$ cat config.mk
export PLATFORM = asap7
export DESIGN_NAME = uart_tx_arbiter
export DESIGN_NICKNAME = d
export VERILOG_FILES = /design/src/rtl/uart_tx_arbiter_pkg.sv /design/src/rtl/uart_tx_arbiter_rr_arbiter.sv /design/src/rtl/uart_tx_arbiter.sv
export SDC_FILE = /design/constraint.sdc
export NUM_CORES = 1
export LEC_CHECK = 0
export BUFFER_PORTS_ARGS = -buffer_cell BUFx2_ASAP7_75t_R
export CAP_MARGIN = 20
export CORE_MARGIN = 1.2
export CORE_UTILIZATION = 30
export CORNER = TC
export CTS_CLUSTER_DIAMETER = 15
export DETAILED_ROUTE_END_ITERATION = 12
export PLACE_DENSITY = 0.57
export SYNTH_ARGS = -nofsm -noshare
export SYNTH_HDL_FRONTEND = slang
export SYNTH_SLANG_ARGS = --single-unit
export TNS_END_PERCENT = 10
$ cat constraint.sdc
# times in ps, capacitances in fF
create_clock -name clk -period 270 [get_ports clk]
set_input_delay 27 -clock clk [delete_from_list [all_inputs] [get_ports clk]]
set_output_delay 27 -clock clk [all_outputs]
set_load 10 [all_outputs]
$ cat src/rtl/uart_tx_arbiter_pkg.sv
// uart_tx_arbiter_pkg: shared types and the round-robin search helper for the UART TX arbiter.
package uart_tx_arbiter_pkg;
  typedef enum logic {ARB_IDLE, ARB_GRANT} arb_state_t;
  localparam int MAX_REQ = 32;
  localparam int MAX_REQ_W = $clog2(MAX_REQ);
  // Index of the first set bit of valid[n-1:0] searching from ptr+1 modulo n, or -1 if none.
  function automatic int rr_pick(input logic [MAX_REQ-1:0] valid, input int ptr, input int n);
    int j;
    rr_pick = -1;
    for (int k = MAX_REQ; k >= 1; k--) begin
      if (k <= n) begin
        j = ptr + k;
        if (j >= n) j = j - n;
        if (valid[j[MAX_REQ_W-1:0]]) rr_pick = j;
      end
    end
  endfunction
endpackage

$ cat src/rtl/uart_tx_arbiter_rr_arbiter.sv
// rr_arbiter: combinational round-robin picker, winner is the first request after ptr.
module rr_arbiter
  import uart_tx_arbiter_pkg::*;
#(
  parameter int N = 2,
  parameter int IW = $clog2(N)
) (
  input  logic [N-1:0]  i_req,
  input  logic [IW-1:0] i_ptr,
  output logic [N-1:0]  o_gnt_onehot,
  output logic [IW-1:0] o_gnt_id,
  output logic          o_any
);
  int w_pick;
  always_comb begin
    w_pick = rr_pick(MAX_REQ'(i_req), int'(i_ptr), N);
    o_any = w_pick >= 0;
    o_gnt_id = o_any ? IW'(w_pick) : '0;
    o_gnt_onehot = o_any ? N'(1) << o_gnt_id : '0;
  end
endmodule

$ cat src/rtl/uart_tx_arbiter.sv
// uart_tx_arbiter: message-granular round-robin sharing of the UART TX FIFO write port.
module uart_tx_arbiter
  import uart_tx_arbiter_pkg::*;
#(
  parameter int N_REQ = 2,
  parameter int DATA_W = 8,
  parameter int MAX_BURST = 16,
  parameter int IDLE_TO = 255,
  localparam int IW = $clog2(N_REQ)
) (
  input  logic                      clk,
  input  logic                      rst,
  input  logic [N_REQ-1:0]          i_req_valid,
  input  logic [N_REQ*DATA_W-1:0]   i_req_data,
  input  logic [N_REQ-1:0]          i_req_last,
  output logic [N_REQ-1:0]          o_req_ready,
  input  logic                      i_fifo_full,
  output logic                      o_fifo_wrreq,
  output logic [DATA_W-1:0]         o_fifo_data,
  output logic [IW-1:0]             o_grant_id,
  output logic                      o_busy,
  output logic [7:0]                o_force_cnt
);
  localparam int BW = $clog2(MAX_BURST + 1);
  localparam int TW = $clog2(IDLE_TO + 1);
  arb_state_t r_state, w_next;
  logic [IW-1:0] r_grant, r_ptr, w_pick_id;
  logic [N_REQ-1:0] r_grant_oh, w_pick_oh;
  logic [BW-1:0] r_burst;
  logic [TW-1:0] r_idle;
  logic [7:0] r_force;
  logic w_any, w_busy, w_g_valid, w_g_last, w_xfer, w_rel_norm, w_rel_force;
  logic [DATA_W-1:0] w_g_data;
  rr_arbiter #(.N(N_REQ), .IW(IW)) u_rr (
    .i_req(i_req_valid),
    .i_ptr(r_ptr),
    .o_gnt_onehot(w_pick_oh),
    .o_gnt_id(w_pick_id),
    .o_any(w_any)
  );
  always_ff @(posedge clk or posedge rst) begin
    if (rst) r_state <= ARB_IDLE;
    else r_state <= w_next;
  end
  // A burst-limit hit on a last byte is a normal release, so the force path excludes last.
  always_comb begin
    w_busy = r_state == ARB_GRANT;
    w_g_valid = |(i_req_valid & r_grant_oh);
    w_g_last = |(i_req_last & r_grant_oh);
    w_g_data = i_req_data[r_grant*DATA_W +: DATA_W];
    w_xfer = w_busy & w_g_valid & ~i_fifo_full;
    w_rel_norm = w_xfer & w_g_last;
    w_rel_force = (w_xfer & ~w_g_last & (r_burst == BW'(MAX_BURST - 1)))
                | (w_busy & ~w_g_valid & (r_idle == TW'(IDLE_TO - 1)));
    w_next = w_busy ? ((w_rel_norm | w_rel_force) ? ARB_IDLE : ARB_GRANT)
                    : (w_any ? ARB_GRANT : ARB_IDLE);
    o_req_ready = (w_busy & ~i_fifo_full) ? r_grant_oh : '0;
    o_fifo_wrreq = w_xfer;
    o_fifo_data = w_xfer ? w_g_data : '0;
    o_grant_id = r_grant;
    o_busy = w_busy;
    o_force_cnt = r_force;
  end
  // Idle counter only advances while the owner has nothing to offer; a full-FIFO stall keeps it at zero.
  always_ff @(posedge clk or posedge rst) begin
    if (rst) begin
      r_grant <= '0;
      r_grant_oh <= '0;
      r_ptr <= IW'(N_REQ - 1);
      r_burst <= '0;
      r_idle <= '0;
      r_force <= '0;
    end else begin
      if (!w_busy && w_any) begin
        r_grant <= w_pick_id;
        r_grant_oh <= w_pick_oh;
        r_ptr <= w_pick_id;
        r_burst <= '0;
        r_idle <= '0;
      end
      if (w_xfer) r_burst <= r_burst + 1'b1;
      if (w_busy) r_idle <= w_g_valid ? '0 : r_idle + 1'b1;
      if (w_rel_force && r_force != 8'hFF) r_force <= r_force + 1'b1;
    end
  end
endmodule

==> Yosys cells after proc, flatten, opt, wreduce, memory -nomap -nowiden <==
Index checks and enable logic that the tools add are counted.
{ "op_classes": {"mux": 20, "bitwise_logic": 15, "shift": 2, "addsub": 7, "n_eq_ne": 3, "n_lt_le_gt_ge": 5, "reduce_logical": 7} }
{ "op_table": {"columns": ["operator", "count"], "rows": [
  ["32-bit 2-to-1 mux", 4],
  ["32-bit by 3-bit >= comparator with 1-bit output (second input constant)", 2],
  ["32-bit by 3-bit subtractor with 32-bit output (second input constant)", 2],
  ["32-bit by 1-bit >= comparator with 1-bit output (second input constant)", 1],
  ["8-bit 2-to-1 mux", 4],
  ["8-bit by 1-bit adder with 8-bit output (second input constant)", 2],
  ["16-bit by 5-bit indexed part select with 8-bit output", 1],
  ["5-bit by 6-bit less-than comparator with 1-bit output (second input constant)", 2],
  ["1-bit binary-select mux with 5-bit select", 2],
  ["5-bit 2-to-1 mux", 2],
  ["1-bit bitwise AND", 8],
  ["8-bit equality test (second input constant)", 1],
  ["8-bit inequality test (second input constant)", 1],
  ["1-bit 2-to-1 mux", 6],
  ["5-bit by 1-bit adder with 5-bit output (second input constant)", 1],
  ["5-bit by 4-bit equality test with 1-bit output (second input constant)", 1],
  ["2-bit bitwise AND", 2],
  ["2-bit 2-to-1 mux", 2],
  ["2-bit nonzero test", 2],
  ["2-bit OR reduction", 2],
  ["1-bit by 2-bit adder with 3-bit output (second input constant)", 1],
  ["1-bit NOT", 3],
  ["1-bit by 1-bit adder with 2-bit output (second input constant)", 1],
  ["1-bit logical AND", 2],
  ["other kinds (3)", 4]
]} }
{ "totals": {"word_cells": 66, "regBits": 26, "output_inout_bits": 21} }

==> Logic depth before layout (Yosys ltp) <==
Gate-level depths: netlist (run 1).
{ "depth": {"word_depth": 11, "depth_mapped": 7, "ltp_nobuf": 5} }

==> Hierarchy <==
From an unflattened synthesis (run 1), not the netlist that was laid out.
{ "unflattened": {"cells_unflattened": 172, "hier_area_um2": 22.978} }
{ "by_module_without_submodules": {"columns": ["mod", "area_per_inst_um2", "cells_per_inst", "instances"], "rows": [
  ["uart_tx_arbiter", 22.512, 167, 1],
  ["rr_arbiter", 0.467, 5, 1]
]} }

==> Least setup slack after synthesis (run 1) <==
OpenSTA, ideal clock, no wires.
{ "synth_path": {"path_type": "reg-to-output", "start": "register r_grant, in the netlist o_grant_id", "end": "output o_fifo_data[0]", "path_stages_with_launch": 7, "path_buffers": 2, "slack_ps": -24.0, "arrival_time_ps": 267.0, "cell_sequence": "DFFASRHQNx1 BUFx2 INVx1 AOI22x1 NOR2x1 BUFx2 AND2x2"} }
{ "synth_via": {"elab_chain_len": 2} }
{ "synth_rtl": {"columns": ["item", "line", "source"], "rows": [
  ["start, declared", "uart_tx_arbiter.sv:27", "logic [IW-1:0] r_grant, r_ptr, w_pick_id;"],
  ["start signal, assigned", "uart_tx_arbiter.sv:75", "r_grant <= w_pick_id;"],
  ["16-bit by 5-bit indexed part select with 8-bit output", "uart_tx_arbiter.sv:50", "w_g_data = i_req_data[r_grant*DATA_W +: DATA_W];"],
  ["8-bit 2-to-1 mux", "uart_tx_arbiter.sv:59", "o_fifo_data = w_xfer ? w_g_data : '0;"],
  ["end, declared", "uart_tx_arbiter.sv:19", "output logic [DATA_W-1:0] o_fifo_data,"]
]} }
Every way passes these cells.

==> Final worst setup path (run 1) <==
{ "layout_path": {"start": "register r_grant, in the netlist o_grant_id", "end": "output o_fifo_data[4]"} }
The elaborated chain is that of the path after synthesis.

==> results of run 1 <==
==> layout by cell type, fill, tap and decap left out <==
| master | n |
|---|---|
| BUFx2 | 39 |
| DFFASRHQNx1 | 25 |
| TIEHIx1 | 25 |
| AND2x2 | 22 |
| INVx1 | 19 |
| AO21x1 | 19 |
| BUFx3 | 19 |
| NOR2x1 | 7 |
| NAND2x1 | 7 |
| AND3x1 | 7 |
| OR2x2 | 6 |
| BUFx4f | 5 |
| OR5x1 | 4 |
| OA211x2 | 4 |
| OAI21x1 | 4 |
| OA21x2 | 4 |
| OA22x2 | 3 |
| OR3x1 | 3 |
| AOI21x1 | 3 |
| XOR2x2 | 3 |
| XNOR2x1 | 3 |
| BUFx6f | 3 |
| OR4x1 | 2 |
| NOR2x2 | 2 |
| INVx2 | 1 |
| AOI22x1 | 1 |
| AO22x1 | 1 |
| NOR3x2 | 1 |
| AO221x2 | 1 |
| AND4x1 | 1 |
| OR4x2 | 1 |
| XNOR2x2 | 1 |
| AO21x2 | 1 |
| BUFx10 | 1 |
==> final timing paths <==
check	end	slack [ps]	cells past startpoint
min in group asynchronous	o_force_cnt[1]	10	3
worst min-delay path	r_ptr	3	3
worst max register to register	o_force_cnt[6]	7	5
max in group asynchronous	r_burst[1]	177	4
worst max-delay path	o_fifo_data[4]	-4	5
worst min register to register	r_burst[4]	68	1
==> worst register-to-register path, delay by kind of cell (launching register included) <==
family	cells	stage delay (ps)
simple gates	3	117
flops	1	75
compound gates	2	59
==> logic make-up (layout without fill, tap and decap cells) <==
group / count (synthesis) / after routing
buffers and inverters: 25 / 87
AO/OA/AOI/OAI: 41 / 41
AND/OR/NAND/NOR: 63 / 63
flip-flops: 25 / 25
XOR/XNOR: 7 / 7
other: 1 / 25
==> cell usage after synthesis (4+ instances only) <==
master / instances / share of area
OA211x2: 4 / 0.021
OR5x1: 4 / 0.021
AND2x2: 22 / 0.086
INVx1: 20 / 0.039
DFFASRHQNx1: 25 / 0.42
AND3x1: 7 / 0.027
OAI21x1: 4 / 0.021
OA21x2: 4 / 0.018
AO21x1: 19 / 0.074
OR2x2: 6 / 0.023
NOR2x1: 8 / 0.031
NAND2x1: 7 / 0.027
==> power by group <==
part	internal [mW]	switching (mW)	leakage [nW]
sequential	0.103	0.0137	3.90
combinational	0.109	0.154	20.8
clock	0.0270	0.0336	0.512
==> metrics by stage <==
step / instances / TNS, ps / total power [mW]
2_1_floorplan: 186 / -166 / 0.322
3_3_place_gp: 304 / 0 / 0.372
3_5_place_dp: 304 / 0 / 0.372
4_1_cts: 310 / -37.8 / 0.444
5_1_grt: 310 / -145 / 0.460
6_report: 310 / -21.2 / 0.441
==> metal layers <==
metal,vias up,GRT usage,part of all wire
M1,685,-,-
M7,-,0,0
M3,80,0.0912,0.44
M2,926,0.115,0.42
M5,0,0.0186,0.036
M6,0,0,0
M4,16,0.0144,0.096
==> sequential cells by signal, summed over array words and instances (netlist names) <==
name,count
o_grant_id,1
o_busy,1
r_ptr,1
r_grant_oh,1
r_idle,8
o_force_cnt,8
r_burst,5
==> timing repair <==
action | CTS | global route
hold buffers | 1 | 0
setup buffers | 1 | 0
pin swaps | 2 | 2
setup endpoints to repair | 9 | 13
endpoints found under the hold margin | 11 | 0
gates resized for setup | 21 | 0
==> area by class of cell <==
class,instances,share of cell area
Multi-Input combinational cell,111,0.377
Sequential cell,25,0.311
Timing Repair Buffer,63,0.174
Tap cell,62,0.0592
Tie cell,25,0.0358
Inverter,20,0.0291
Clock buffer,4,0.0139
==> metrics.md, run 1 <==
| Metric | Value |
|---|---|
| RD Place Congestion | 0.530 |
| Seq/Total Area, Yosys | 0.424 |
| Core Area | 71.9 um2 |
| Final setup vio count | 8 |
| Adder-cell share of the synthesized area | 0 |
| Drt via density | 5.51 |
| Unrepaired setup endpoints after global routing | true |
| Clk_skew | 6.64 ps |
| Clock Latency Late Sink | 52 ps |
| First-pass GRT wire length | 778 um |
| Origin of the critical flop-to-flop path | r_burst[0] |
| Post-synthesis compound-gate area fraction | 0.194 |
| CP startpoint | o_grant_id |
| Cell count after synthesis | 162 |
| H-tree depth | 1 |
| Yosys synthesis warning count | 1 |
| Placed Area | 29.4 um2 |
| # diodes | 0 |
| Design Area, Final | 30.5 um2 |
| Worst hold slack | 3.05 ps |
| WL M4 | 46 um |
| Worst path max stage delay | 71 ps |
| Slowest-stage cell, CP | DFFASRHQNx1 |
| Outcome | finished, violations left |
| Crit Path Max Fanout | 10 |
| Min Tclk post-route | 274 ps |
| CTS Sinks | 25 |
| Yosys cell types | 30 |
| Crit path buf inv count | 2 |
| Syn Area/Cell | 0.138 um2 |
| Fillers | 369 |
| Max cap viols | 0 |
| Largest family of logic cells by synthesized area | simple AND/OR/NAND/NOR gates |
| Final Hold Violating Endpoints | 0 |
| Simple logic cell fraction of the synthesized area | 0.267 |
| Worst EP required | 243 ps |
| CTS Buffer Depth | 2 |
| GRT overflow | 0 |
| Final Max Tran Viols | 0 |
| Post-synth ARST share | 1.00 |
| Slew @ Worst Pin | 116 ps |
| Share of layout cells above drive strength 1 | 0.472 |
| Drc violations | 0 |
| Xor and xnor area share after synthesis | 0.0522 |
| Tcrit/Tclk final | 1.01 |
| First-pass DRT Iterations | 4 |
| Failing checks | negative setup slack |
| Rel. slew slack | 0.638 |
| Vias in the first global route | 1,656 |
| Hold Crit Start | i_req_valid[0] |
| Crit path max-delay family | flip-flops |
| Mapped Area | 22.4 um2 |
| Area taken by multi-input logic gates | 11.5 um2 |
| M2 Wirelength | 202 um |
| Largest net degree at the start of global routing | 15 |
| Total number of vias | 1,707 |
| Worst min path class | input pin to flop |
| Tot GR Track Use | 0.0488 |
| Yosys reg bits | 25 |
| Critical path, cell by cell | INVx2 > AOI22x1 > NOR2x2 > AND2x2 > BUFx4f |
| M3 wire len | 211 um |
| Peak supply drop | 3.84 mV |
| Pwr Density | 14,400 nW/um2 |
| Pre-CTS setup slack | 4.35 ps |
| Startpoint type of the worst setup path | flop |
| Max Freq | 3650 MHz |
| Die H | 11.0 um |
| CTS buffer count | 3 |
| Crit Path Category | flop to output pin |
| Post-DR wirelength/cell | 1.54 um |
| Final worst setup slack | -3.96 ps |
| # port buffers | 43 |
| Nature of the critical path endpoint | output pin |
| Dominant synthesized flop cell | DFFASRHQNx1 |
| CTS root buf | BUFx2 |
| Core Util, Final | 0.425 |
| DR iter-0 viols | 13 |
| Sequential Area | 9.48 um2 |
| Area growth from synthesis to layout | 36.4% |
| Starting Density | 0.311 |
| Lkg Pwr | 25.2 nW |
| DP HPWL | 388 um |
| # IOs | 44 |
| Fin nets | 272 |
| Clk pin slew, worst setup/hold paths | 46 ps |
| DIE AREA | 122 um2 |
| Detailed Route WL | 477 um |
| CTS tree | done |
| Die Width | 11.0 um |
| WP data arrival | 247 ps |
| Routed Antenna Nets | 0 |
| FP Rows | 31 |
Power figures use the tool's default switching activity.
==> inputs of run 2 (changes only) <==
--- a/config.mk
+++ b/config.mk
@@ -10,6 +10,7 @@
 export CORE_MARGIN = 1.2
 export CORE_UTILIZATION = 30
 export CORNER = TC
+export CTS_BUF_LIST = BUFx2_ASAP7_75t_R
 export CTS_CLUSTER_DIAMETER = 15
 export DETAILED_ROUTE_END_ITERATION = 12
 export PLACE_DENSITY = 0.57
==> metrics.md, run 2 (synthesis gave the netlist of run 1 again) <==
| Metric | Value |
|---|---|
| Die Width | 11.0 um |
| Post-DR wirelength/cell | 1.57 um |
| Detailed Route WL | 492 um |
| Share of layout cells above drive strength 1 | 0.480 |
| Finished Layout Cells | 314 |
| Commonest non-fill, non-tap cell in the layout | BUFx2 |
| RD Place Congestion | 0.530 |
| CTS root buf | BUFx2 |
| WP data arrival | 249 ps |
| CTS buffer count | 3 |
| Rel. slew slack | 0.637 |
| Min Tclk post-route | 276 ps |
| CTS tree | done |
| Die H | 11.0 um |
| Final worst setup slack | -6.15 ps |
| Startpoint type of the worst setup path | flop |
| # port buffers | 43 |
| Final setup vio count | 6 |
| Slew @ Worst Pin | 116 ps |
| Crit Path Category | flop to output pin |
| Starting Density | 0.311 |
| Outcome | finished, violations left |
| Unrepaired setup endpoints after global routing | true |
| Core Area | 71.9 um2 |
| Final Hold Violating Endpoints | 0 |
| Fillers | 365 |
| DP HPWL | 388 um |
| Fin Setup TNS | -19.2 ps |
| Max cap viols | 0 |
| Max Freq | 3620 MHz |
| Largest net degree at the start of global routing | 15 |
| Clk pin slew, worst setup/hold paths | 46 ps |
| Routed Antenna Nets | 0 |
| Worst min path class | input pin to flop |
| Clock Latency Late Sink | 52 ps |
| Total number of vias | 1,728 |
| Vias in the first global route | 1,670 |
| FP Rows | 31 |
| # IOs | 44 |
| Most frequent cells in the layout | BUFx2 (39), DFFASRHQNx1 (25), TIEHIx1 (25) |
| CTS Sinks | 25 |
| DR iter-0 viols | 15 |
| Lkg Pwr | 26.3 nW |
| Design Area, Final | 31.0 um2 |
| Drc violations | 0 |
| Clk_skew | 7.12 ps |
| Crit Path Max Fanout | 5 |
| First-pass DRT Iterations | 4 |
| CTS Buffer Depth | 2 |
| H-tree depth | 1 |
| Placed Cells | 304 |
| Nature of the critical path endpoint | output pin |
| Failing checks | negative setup slack |
| Drt via density | 5.50 |
| Peak supply drop | 3.48 mV |
| GRT overflow | 0 |
| # diodes | 0 |
| Worst EP required | 243 ps |
| Tot GR Track Use | 0.0500 |
| Tcrit/Tclk final | 1.02 |
| Final Max Tran Viols | 0 |
| Pwr Density | 14,300 nW/um2 |
| Fin nets | 276 |
| DIE AREA | 122 um2 |
| First-pass GRT wire length | 794 um |
| Placed Area | 29.4 um2 |
| Area growth from synthesis to layout | 38.6% |
-- run 2: changes by cell type in the layout (fill, tap and decap cells not counted) --
cell,before,now
BUFx3,19,20
BUFx4f,5,0
BUFx10,1,0
INVx2,1,3
NOR2x1,7,8
INVx1,19,18
BUFx6f,3,10
-- run 2: final timing paths --
kind,slack [ps],cells after the start,endpoint,startpoint
worst max-delay path,-6,5,o_fifo_data[1],o_grant_id
max in group asynchronous,177,4,r_burst[1],rst
min in group asynchronous,10,3,o_force_cnt[4],rst
worst max register to register,7,6,r_burst[3],o_grant_id
worst min-delay path,3,3,r_ptr,i_req_valid[0]
worst min register to register,68,1,r_burst[4],r_burst[4]
-- run 2: power by group --
group / leakage, nW / switching, mW / internal (mW)
sequential: 3.90 / 0.0142 / 0.103
combinational: 22.2 / 0.158 / 0.120
clock: 0.256 / 0.0337 / 0.0126
total: 26.3 / 0.206 / 0.236
-- run 2: worst max-delay path: stages (launching register included) --
cell and delay [ps]:
DFFASRHQNx1 71, INVx2 15, AOI22x1 29, NOR2x1 29
AND2x2 29, BUFx6f 22
-- run 2: metrics by stage --
stage | power [mW] | worst slack (ps) | hold slack (ps) | util
floorplan | 0.322 | -21.2 | 40.5 | -
finish | 0.442 | -6.15 | 3.20 | 0.431
global placement | 0.372 | 8.26 | 58.9 | 0.409
global route | 0.461 | -19.6 | 2.94 | 0.431
CTS | 0.440 | -9.79 | 3.29 | 0.428
detailed placement | 0.372 | 4.35 | 59.0 | 0.409
-- run 2: area by class of cell --
type | count | area, um2 | area share
Clock buffer | 3 | 0.219 | 0.00706
Clock inverter | 1 | 0.0583 | 0.00188
Sequential cell | 25 | 9.48 | 0.306
Tap cell | 62 | 1.81 | 0.0583
Inverter | 20 | 0.904 | 0.0292
Multi-Input combinational cell | 112 | 11.6 | 0.374
Timing Repair Buffer | 66 | 5.83 | 0.188
Tie cell | 25 | 1.09 | 0.0353
-- run 2: what timing repair did --
item,in CTS,in global routing
gates resized for setup,26,4
setup buffers,3,1
pin swaps,10,6
endpoints found under the setup margin,9,15
hold endpoints to repair,11,0
hold buffers,1,0
cloned,1,0
-- run 2: per-layer routing --
layer | global-route usage | vias up | wire, um
M1 | - | 694 | -
M2 | 0.121 | 945 | 215
M3 | 0.0937 | 76 | 220
M4 | 0.0127 | 13 | 40
M5 | 0.0166 | 0 | 14
M6 | 0 | 0 | 0
M7 | 0 | - | 0
